===== src/rtl/mem_port_arbiter.sv =====
// Single-port memory arbiter shared by an instruction-fetch port and a
// load/store port. Data accesses win over fetches; each access holds the
// memory command for MEM_LATENCY cycles and pulses the requester's ready
// in the last cycle. Back-to-back accesses chain without an idle cycle.
module mem_port_arbiter #(
  parameter int WORD_SIZE   = 16,
  parameter int MEM_LATENCY = 2
) (
  input  logic                 clk,
  input  logic                 reset_n,
  input  logic                 i_req,
  input  logic [WORD_SIZE-1:0] i_addr,
  output logic [WORD_SIZE-1:0] i_data,
  output logic                 i_ready,
  input  logic                 d_read,
  input  logic                 d_write,
  input  logic [WORD_SIZE-1:0] d_addr,
  input  logic [WORD_SIZE-1:0] d_wdata,
  output logic [WORD_SIZE-1:0] d_rdata,
  output logic                 d_ready,
  output logic                 mem_read,
  output logic                 mem_write,
  output logic [WORD_SIZE-1:0] mem_addr,
  output logic [WORD_SIZE-1:0] mem_wdata,
  input  logic [WORD_SIZE-1:0] mem_rdata,
  output logic [WORD_SIZE-1:0] i_count,
  output logic [WORD_SIZE-1:0] d_count
);

  typedef enum logic [1:0] {IDLE = 2'd0, BUSY_I = 2'd1, BUSY_D = 2'd2} state_t;

  // Counter value loaded on grant; the access ends when it reaches zero.
  localparam logic [3:0] LAT_LOAD = 4'(MEM_LATENCY - 1);

  state_t               state_q, state_d;
  logic [3:0]           cnt_q, cnt_d;
  logic [WORD_SIZE-1:0] addr_q, addr_d;
  logic [WORD_SIZE-1:0] wdata_q, wdata_d;
  logic                 wr_q, wr_d;
  logic [WORD_SIZE-1:0] i_data_q, i_data_d;
  logic [WORD_SIZE-1:0] d_rdata_q, d_rdata_d;
  logic [WORD_SIZE-1:0] i_count_q, i_count_d;
  logic [WORD_SIZE-1:0] d_count_q, d_count_d;

  logic d_pend, busy, last, grant_i, grant_d, i_done, d_done;

  // Arbitration, grant latching and latency countdown.
  always_comb begin
    state_d = state_q;
    cnt_d   = cnt_q;
    addr_d  = addr_q;
    wdata_d = wdata_q;
    wr_d    = wr_q;
    grant_i = 1'b0;
    grant_d = 1'b0;
    d_pend  = d_read | d_write;
    busy    = (state_q != IDLE);
    last    = busy && (cnt_q == 4'd0);
    i_done  = last && (state_q == BUSY_I);
    d_done  = last && (state_q == BUSY_D);

    case (state_q)
      IDLE: begin
        grant_d = d_pend;
        grant_i = !d_pend && i_req;
      end
      BUSY_I: begin
        if (last) begin
          // Fetch just finished: data goes next if it is waiting.
          grant_d = d_pend;
          grant_i = !d_pend && i_req;
          if (!d_pend && !i_req) state_d = IDLE;
        end else begin
          cnt_d = cnt_q - 4'd1;
        end
      end
      BUSY_D: begin
        if (last) begin
          // Data just finished: a waiting fetch gets its turn so it cannot starve.
          grant_i = i_req;
          grant_d = !i_req && d_pend;
          if (!i_req && !d_pend) state_d = IDLE;
        end else begin
          cnt_d = cnt_q - 4'd1;
        end
      end
      default: state_d = IDLE;
    endcase

    if (grant_d) begin
      state_d = BUSY_D;
      addr_d  = d_addr;
      wdata_d = d_wdata;
      wr_d    = d_write;
      cnt_d   = LAT_LOAD;
    end else if (grant_i) begin
      state_d = BUSY_I;
      addr_d  = i_addr;
      wdata_d = '0;
      wr_d    = 1'b0;
      cnt_d   = LAT_LOAD;
    end
  end

  // Completion bookkeeping: capture read data and bump access counters.
  always_comb begin
    i_data_d  = i_data_q;
    d_rdata_d = d_rdata_q;
    i_count_d = i_count_q;
    d_count_d = d_count_q;
    if (i_done) begin
      i_data_d  = mem_rdata;
      i_count_d = i_count_q + WORD_SIZE'(1);
    end
    if (d_done) begin
      d_count_d = d_count_q + WORD_SIZE'(1);
      if (!wr_q) d_rdata_d = mem_rdata;
    end
  end

  // State and data registers; reset aborts any access in flight.
  always_ff @(posedge clk or negedge reset_n) begin
    if (!reset_n) begin
      state_q   <= IDLE;
      cnt_q     <= 4'd0;
      addr_q    <= '0;
      wdata_q   <= '0;
      wr_q      <= 1'b0;
      i_data_q  <= '0;
      d_rdata_q <= '0;
      i_count_q <= '0;
      d_count_q <= '0;
    end else begin
      state_q   <= state_d;
      cnt_q     <= cnt_d;
      addr_q    <= addr_d;
      wdata_q   <= wdata_d;
      wr_q      <= wr_d;
      i_data_q  <= i_data_d;
      d_rdata_q <= d_rdata_d;
      i_count_q <= i_count_d;
      d_count_q <= d_count_d;
    end
  end

  // Memory commands come only from the latched access; quiet when idle.
  assign mem_read  = busy && !wr_q;
  assign mem_write = busy && wr_q;
  assign mem_addr  = busy ? addr_q  : '0;
  assign mem_wdata = busy ? wdata_q : '0;

  // Read data is passed through in the completing cycle, then held.
  assign i_ready = i_done;
  assign d_ready = d_done;
  assign i_data  = i_data_d;
  assign d_rdata = d_rdata_d;
  assign i_count = i_count_q;
  assign d_count = d_count_q;

endmodule


===== config.mk =====
export PLATFORM = asap7
export DESIGN_NAME = mem_port_arbiter
export DESIGN_NICKNAME = d
export VERILOG_FILES = /design/src/rtl/mem_port_arbiter.sv
export SDC_FILE = /design/constraint.sdc
export NUM_CORES = 1
export LEC_CHECK = 0
export BUFFER_PORTS_ARGS = -buffer_cell BUFx2_ASAP7_75t_R
export CAP_MARGIN = 20
export CORE_MARGIN = 1
export CORE_UTILIZATION = 58
export CORNER = BC
export CTS_CLUSTER_DIAMETER = 8
export DETAILED_ROUTE_END_ITERATION = 12
export PLACE_DENSITY = 0.95
export SKIP_LAST_GASP = 1
export SYNTH_ARGS = -nofsm -noshare
export SYNTH_HDL_FRONTEND = slang
export SYNTH_SLANG_ARGS = --single-unit

===== constraint.sdc =====
# times in ps, capacitances in fF
create_clock -name clk -period 420 [get_ports clk]
set_input_delay 21 -clock clk [delete_from_list [all_inputs] [get_ports clk]]
set_output_delay 21 -clock clk [all_outputs]
set_load 10 [all_outputs]

==> results by group, run 1 <==
Outcome
  – Status: finished, violations left
  – Failing checks: negative hold slack

Clocking
  – Clock transition at path regs: 23 ps
  – Worst skew pair latency: 50 ps
  – H-tree lvl count: 3
  – CTS tree: done
  – CTS Root Cell: BUFx4
  – CTS sink cnt: 103
  – CTS Buf Count: 9
  – Max Buffers Root-to-Sink: 2
  – Post-CTS Setup Bufs: 0

GRT
  – GRT overflow: 0
  – Pin count of the biggest net entering global routing: 65
  – Vias in the first global route: 5,911
  – Total GRT Usage: 12.6%
  – Global-route wire length before repair: 2970 microns

Placement
  – Cell total after placement: 821
  – Post-DP HPWL: 1210 microns
  – I/O Buffers: 168
  – Placed Area: 94.9 sq um
  – Gpl congestion: 0.571

Detailed routing
  – DRC viols: 0
  – DR pass1 iterations: 4
  – Post-DR vias/cell: 6.72
  – WL final: 1890 microns
  – Via Count: 6,279
  – Post-route ant nets: 0
  – DRT iter0 DRCs: 185
  – WL per Instance: 2.02 microns

Hold path
  – Worst Hold Class: input pin to async pin

Finish
  – # nets final: 915
  – Register Area: 39.0 sq um
  – Antenna cell count: 0
  – Final instance area: 104 sq um
  – Multi-input gate area: 32.7 sq um
  – Finished Layout Cells: 934
  – Share of cells above drive strength 1: 45.4%
  – P&R area growth vs syn: 33.5%
  – Fillers: 500

STA
  – Hold WS: -6.30 ps
  – RSZ-0062 raised after global routing: no
  – Fin crit period: 322 ps
  – Slew @ Worst Pin: 257 ps
  – Setup TNS: 0 ps
  – Slew HR: 19.7%
  – Skew final: 3.31 ps
  – Setup-failing EPs final: 0
  – Fmax: 3100 MHz
  – Final Hold Fails: 2
  – Period Utilization, post-route: 76.8%
  – Fin. max-slew vios: 0

Floorplanning
  – Row count: 42
  – Core box area: 130 sq um
  – Total I/O pin count: 169
  – Chip width: 13.6 microns
  – Die area: 184 sq um
  – Die height: 13.6 microns
  – Initial Utilization: 59.6%

Pwr
  – Worst vdd ir: 7.84 mV
  – PD cells: 23,400 nW/um^2
  – Leak Pwr: 47.0 nW

Synth
  – Mapped Cells: 491
  – Unique masters post-synth: 37
  – Post-Syn Area: 77.7 sq um
  – Mean post-synth cell area: 0.158 sq um
  – Yosys warning total: 1
  – Post-synthesis sequential area ratio: 50.2%
  – Post-synthesis sequential element count: 103

Worst setup path
  – CP Launch Type: register
  – Crit Path Class: register to output port
  – CP Data Required Time: 399 ps
  – R2R Setup Slk: 163 ps
  – Crit-path max FO: 32
  – CP arrival: 301 ps
  – CP endpoint kind: output port

Run
  – MaxCap Viol Count: 0
-- stage by stage --
step,worst slack (ps),total power [mW],utilization (%)
2_1_floorplan,212,1.97,-
3_3_place_gp,168,2.17,72.7
3_5_place_dp,159,2.19,72.7
4_1_cts,102,2.41,79.6
5_1_grt,88.1,2.49,79.6
6_report,97.6,2.43,79.6
-- synthesized netlist by cell type (all sizes together) --
library cell / instances / area, sq um
DFFASRHQN: 103 / 39.0
INV: 77 / 3.40
NOR2: 48 / 4.20
OA21: 35 / 3.57
NAND2: 34 / 3.03
BUF: 29 / 2.51
XNOR2: 24 / 3.89
AO32: 19 / 2.22
AOI22: 16 / 2.33
OA31: 16 / 3.50
OAI21: 16 / 1.87
AND4: 12 / 1.30
AND3: 10 / 0.875
AND2: 6 / 0.525
AOI21: 6 / 0.700
OR3: 6 / 0.539
OR4: 6 / 0.612
AND5: 5 / 0.933
OR2: 5 / 0.467
OR5: 5 / 0.583
AO21: 4 / 0.350
OA211: 2 / 0.233
XOR2: 2 / 0.321
AO31: 1 / 0.233
NAND3: 1 / 0.160
OA22: 1 / 0.146
OAI22: 1 / 0.146
TIEHI: 1 / 0.0437
-- layout by cell type, fill, tap and decap left out, drive strengths merged, types with 10 or more instances in the layout --
| cell | count |
|---|---|
| AO32 | 19 |
| AOI22 | 16 |
| OA31 | 16 |
| DFFASRHQN | 103 |
| OA21 | 35 |
| BUF | 282 |
| INV | 80 |
| XNOR2 | 24 |
| NOR2 | 48 |
| NAND2 | 34 |
| AND4 | 12 |
| TIEHI | 103 |
| AND3 | 10 |
| OAI21 | 16 |
-- layer usage --
layer,wire length [microns],track usage (%)
M7,0,0
M3,971,27.3
M2,575,26.0
M5,88,4.27
M6,0,0
M4,253,4.42
-- power by group --
part	internal, mW	switching [mW]	leakage [nW]	total [mW]
registers	0.532	0.112	11.6	0.645
logic	0.513	1.07	34.2	1.58
clock network	0.0771	0.127	1.21	0.204
total	1.12	1.31	47.0	2.43
-- state kept, by name, summed over array words and instances (netlist names) --
name and cells:
d_count 16, wr_q 1, i_count 16, wdata_q 16, addr_q 16, d_rdata_q 16
cnt_q 4, state_q 2, i_data_q 16
-- worst max-delay path: stages (launching register included) --
cell,delay (ps)
DFFASRHQNx1,78
INVx1,25
OR5x1,37
BUFx3,35
NAND2x1,19
OA21x2,19
BUFx2,26
-- cell type report --
type / count / area share (%)
well taps: 84 / 2.36
inverters: 77 / 3.27
flip-flops and latches: 103 / 37.6
repair buffers: 271 / 19.2
clock inverters: 4 / 0.534
clock buffers: 11 / 1.18
tie cells: 103 / 4.34
multi-input cells: 281 / 31.5
-- logic make-up (layout without fill, tap and decap cells) --
| logic type | count (synthesis) | after routing | synth area share, % |
|---|---|---|---|
| and+or+nand+nor | 138 | 138 | 17.0 |
| other | 1 | 103 | 0.0563 |
| xor gates and xnor gates | 26 | 26 | 5.42 |
| DFF | 103 | 103 | 50.2 |
| AOI/OAI and AO/OA | 117 | 117 | 19.7 |
| buffers and inverters | 106 | 363 | 7.60 |
-- final timing paths --
kind                                 to        from  cells past startpoint
min                        d_rdata_q[9]     reset_n                      1
max in group asynchronous    d_count[7]     reset_n                      2
max                          d_rdata[3]  state_q[0]                      6
max reg2reg                 wdata_q[15]  state_q[0]                      4
min in group clk              addr_q[5]   d_addr[5]                      4
min reg2reg                   addr_q[5]   addr_q[5]                      1
-- timing repair --
item,in CTS,in global routing
hold buffers,98,0
gates resized for setup,0,0
hold endpoints to repair,66,0
Note: power is estimated with default switching activity, not from simulation.
==> run 2: changes to the inputs <==
- CORE_UTILIZATION: 58 -> 54
- PLACE_DENSITY: 0.95 -> 0.89
- clock period: 420 -> 317 ps (I/O delays scaled with it)
==> run 2 against run 1 <==
  * The flow now finishes without violations
  * Critical path depth unchanged
  * Worst hold slack improved by 8.9 ps
  * First-iteration DRC count decreased by 9.2%
  * Register-to-register slack got worse by 100 ps
  * Via count increased by 1.6%
  * Critical path type unchanged
  * Critical endpoint is now i_data[12]
  * Largest cell class unchanged
  * Highest routed layer unchanged
==> results by group, run 2 (synthesis results as in run 1) <==
Outcome
  – Status: completed

Clocking
  – Clock transition at path regs: 24 ps
  – CTS Buf Count: 9
  – CTS Root Cell: BUFx4
  – CTS sink cnt: 103
  – H-tree lvl count: 3
  – Max Buffers Root-to-Sink: 2
  – Post-CTS sizing: 0
  – Worst skew pair latency: 50 ps
  – CTS tree: done

Pwr
  – Switching Fraction: 52.3%
  – Logic pwr share: 66.0%
  – PD cells: 31,400 nW/um^2
  – Sw Pwr: 1.77 mW
  – Leak Pwr: 49.7 nW
  – Final Power: 3.38 mW
  – Reg power frac: 25.1%
  – Power Internal: 1.61 mW
  – Worst vdd ir: 8.46 mV
  – Clock network power share: 9.0%

Placement
  – Post-DP HPWL: 1210 microns
  – I/O Buffers: 168
  – Gpl congestion: 0.586

Finish
  – Share of cells above drive strength 1: 48.1%
  – Most frequent cells in the layout: BUFx2 (303), DFFASRHQNx1 (103), TIEHIx1 (103)
  – # nets final: 958
  – Fillers: 568
  – Antenna cell count: 0
  – Register Area: 39.0 sq um
  – P&R area growth vs syn: 38.2%
  – Most common cell after layout, fill and taps aside: BUFx2
  – Multi-input gate area: 32.7 sq um

STA
  – Fin crit period: 304 ps
  – Setup TNS: 0 ps
  – RSZ-0062 raised after global routing: no
  – Skew final: 3.09 ps
  – Final Hold Fails: 0
  – Fmax: 3290 MHz
  – Slew @ Worst Pin: 153 ps
  – Fin. max-slew vios: 0
  – Period Utilization, post-route: 95.8%
  – Slew HR: 52.2%
  – Setup-failing EPs final: 0

GRT
  – Total GRT Usage: 11.6%
  – Pin count of the biggest net entering global routing: 44
  – Vias in the first global route: 5,971
  – Global-route wire length before repair: 2930 microns
  – GRT overflow: 0

Worst setup path
  – R2R cell count: 6
  – CP Data Required Time: 301 ps
  – Crit Path Class: register to output port
  – Crit-path max FO: 34
  – CP arrival: 288 ps
  – CP Launch Type: register
  – CP endpoint kind: output port

Detailed routing
  – DR pass1 iterations: 4
  – M3 routed WL: 964 microns
  – DRT iter0 DRCs: 168
  – Post-route ant nets: 0
  – Routed length on M4: 229 microns
  – Post-DR vias/cell: 6.50
  – M2 WL: 596 microns
  – WL final: 1880 microns
  – WL per Instance: 1.92 microns
  – Via Count: 6,381
  – DRC viols: 0

Floorplanning
  – Core box area: 142 sq um
  – Die height: 14.0 microns
  – Row count: 44
  – Die area: 196 sq um
  – Chip width: 14.0 microns
  – Total I/O pin count: 169
  – Initial Utilization: 54.8%

Hold path
  – Worst Hold Class: input pin to register
  – Hold path depth: 4

Run
  – MaxCap Viol Count: 0
## run 2: power groups by stage
stage | clock, mW | sequential [mW] | combinational, mW
floorplan | 0 | 0.832 | 1.78
global placement | 0 | 0.858 | 2.02
detailed placement | 0 | 0.861 | 2.04
CTS | 0.303 | 0.848 | 2.18
global route | 0.317 | 0.855 | 2.29
finish | 0.303 | 0.846 | 2.23
## run 2: worst paths after layout
kind	start	endpoint	slack [ps]
worst max-delay path	state_q[1]	i_data[12]	13
worst min-delay path	mem_rdata[11]	d_rdata_q[11]	3
worst max register to register	state_q[1]	addr_q[11]	61
worst min register to register	d_count[13]	d_count[13]	43
max in group asynchronous	reset_n	cnt_q[2]	216
min in group asynchronous	reset_n	addr_q[7]	8
## run 2: through the flow
| step | std cells | setup WS, ps | util [%] | cell area, sq um | hold WS, ps |
|---|---|---|---|---|---|
| 6_report | 982 | 13.4 | 75.8 | 107 | 2.55 |
| 5_1_grt | 982 | 1.64 | 75.8 | 107 | 0.0118 |
| 4_1_cts | 976 | 3.98 | 75.4 | 107 | 0.221 |
| 3_5_place_dp | 827 | 62.0 | 67.1 | 95.1 | 29.7 |
| 3_3_place_gp | 827 | 67.8 | 67.1 | 95.1 | 29.2 |
| 2_1_floorplan | 593 | 111 | - | 82.2 | -1.05 |
## run 2: per-layer routing
layer | track usage [%] | share of wire [%] | vias to the layer above
M1 | - | - | 2332
M2 | 24.1 | 32 | 3408
M3 | 24.3 | 51 | 529
M4 | 4.17 | 12 | 112
M5 | 4.24 | 4.9 | 0
M6 | 0 | 0 | 0
M7 | 0 | 0 | -
## run 2: cell type report
class	instances	area share, %
Multi-Input combinational cell	281	30.5
Clock inverter	4	0.584
Inverter	77	3.16
Sequential cell	103	36.3
Timing Repair Buffer	314	21.5
Tap cell	88	2.39
Clock buffer	12	1.40
Tie cell	103	4.19
## run 2: timing repair
action                                  CTS  global route
hold buffers                            133             2
endpoints found under the setup margin    0            16
endpoints found under the hold margin   107             3
setup buffers                             0             4
## run 2: critical path, stage by stage, from the launching register on
cell	delay [ps]
DFFASRHQNx1	72
INVx2	25
OR4x1	30
BUFx3	36
NAND2x1	18
OA21x2	19
BUFx2	26
==> run 3: changes to the inputs <==
- RECOVER_POWER: default -> 100
==> run 3 against run 2 <==
  * Via count grew 0.30%
  * Clock-buffer cell count is the same
  * Maximum frequency shrank 0.29%
  * Final cell count is the same
  * Largest power group unchanged
==> results by group, run 3 (synthesis results as in run 1) <==
Finish
  – Share of cells above drive strength 1: 47.4%
  – P&R area growth vs syn: 37.5%
  – Most frequent cells in the layout: BUFx2 (308), DFFASRHQNx1 (103), TIEHIx1 (103)
  – # nets final: 958
  – Fin util: 75.4%
  – Register Area: 39.0 sq um
  – Multi-input gate area: 32.3 sq um
  – Most common cell after layout, fill and taps aside: BUFx2
  – Fillers: 575
  – Antenna cell count: 0

Worst setup path
  – Worst-path cell chain: INVx1 -> OR5x1 -> BUFx2 -> NAND2x1 -> OA21x2 -> BUFx2
  – Crit-path max FO: 32
  – Slowest-stage cell, CP: DFFASRHQNx1
  – CP endpoint kind: output port
  – CP arrival: 289 ps
  – Crit Path Class: register to output port
  – CP dominant cell by count: BUFx2
  – CP Data Required Time: 301 ps
  – CP Launch Type: register
  – Max stage delay on crit path: 59 ps

Floorplanning
  – Die height: 14.0 microns
  – Row count: 44
  – Initial Utilization: 54.8%
  – Die area: 196 sq um
  – Chip width: 14.0 microns
  – Core box area: 142 sq um
  – Total I/O pin count: 169

Placement
  – Post-placement setup slack: 62.0 ps
  – I/O Buffers: 168
  – Post-DP HPWL: 1210 microns
  – Gpl congestion: 0.586

STA
  – Slew HR: 51.2%
  – Setup-failing EPs final: 0
  – Fin crit period: 305 ps
  – Period Utilization, post-route: 96.1%
  – Slew @ Worst Pin: 156 ps
  – RSZ-0062 raised after global routing: no
  – Final WS setup: 12.5 ps
  – Final Hold Fails: 0
  – Fin. max-slew vios: 0
  – Setup TNS: 0 ps
  – Fmax: 3280 MHz
  – Skew final: 3.22 ps

Clocking
  – Max Buffers Root-to-Sink: 2
  – CTS Root Cell: BUFx4
  – CTS Buf Count: 9
  – CTS sink cnt: 103
  – Clock transition at path regs: 23 ps
  – H-tree lvl count: 3
  – Worst skew pair latency: 50 ps
  – CTS tree: done

Detailed routing
  – Via Count: 6,400
  – DRT iter0 DRCs: 182
  – DR pass1 iterations: 4
  – WL per Instance: 1.92 microns
  – WL final: 1890 microns
  – Post-route ant nets: 0
  – Post-DR vias/cell: 6.52
  – DRC viols: 0

Outcome
  – Status: completed

Pwr
  – Worst vdd ir: 8.43 mV
  – PD cells: 31,500 nW/um^2
  – Leak Pwr: 49.3 nW

GRT
  – Pin count of the biggest net entering global routing: 44
  – GRT overflow: 0
  – Vias in the first global route: 5,971
  – Global-route wire length before repair: 2930 microns
  – Total GRT Usage: 11.6%

Run
  – MaxCap Viol Count: 0

Hold path
  – Worst Hold Class: input pin to register
-- run 3: cell types whose count changed in the layout (fill, tap and decap cells not counted) --
cell,previous run,this run
BUFx3,11,6
AND5x2,2,0
NAND2x2,1,0
INVx1,75,76
AND4x2,5,3
BUFx2,303,308
INVx2,2,1
NAND2x1,33,34
AND4x1,7,9
AND5x1,3,5
-- run 3: per-layer routing --
layer  wire, microns  track usage [%]  vias up
M7                 0                0        -
M4               233             4.17      116
M6                 0                0        0
M2               594             24.1     3418
M3               964             24.3      532
M1                 -                -     2332
M5                92             4.24        2
-- run 3: repair_timing --
| item | CTS | global route |
|---|---|---|
| hold buffers | 133 | 2 |
| endpoints found under the hold margin | 107 | 3 |
| setup buffers | 0 | 4 |
| gates resized for setup | 0 | 0 |
| setup endpoints to repair | 0 | 16 |
-- run 3: stage by stage --
stage          total power [mW]  hold slack (ps)  cell area [sq um]  std cells
3_3_place_gp               2.88             29.2               95.1        827
4_1_cts                    3.33            0.221                107        976
3_5_place_dp               2.90             29.7               95.1        827
5_1_grt                    3.45           0.0118                107        982
6_report                   3.37             2.61                107        982
2_1_floorplan              2.61            -1.05               82.2        593
-- run 3: final timing paths --
check / start / endpoint / slack, ps / cells past startpoint
worst max-delay path: state_q[0] / d_rdata[9] / 12 / 6
worst min-delay path: mem_rdata[11] / d_rdata_q[11] / 3 / 4
worst max register to register: state_q[1] / addr_q[7] / 33 / 6
worst min register to register: d_count[13] / d_count[13] / 43 / 1
max in group asynchronous: reset_n / cnt_q[2] / 204 / 4
min in group asynchronous: reset_n / addr_q[7] / 8 / 3
-- run 3: power breakdown --
part	switching, mW	leakage, nW	internal [mW]
combinational	1.44	36.2	0.776
clock	0.174	1.56	0.129
sequential	0.141	11.6	0.705
total	1.76	49.3	1.61
-- run 3: cell type report --
cell class,count,share of cell area [%]
inverter,77,3.16
tie,103,4.21
clock buffer,12,1.40
tap,88,2.40
sequential,103,36.5
clock inverter,4,0.586
multi-input combinational,281,30.2
timing repair buffer,314,21.5
-- run 3: critical path, delay by kind of cell, from the launching register on --
family | cells | cell delay [ps]
AND/OR/NAND/NOR | 2 | 55
AO/OA/AOI/OAI | 1 | 19
buffers and inverters | 3 | 91
flip-flops | 1 | 59
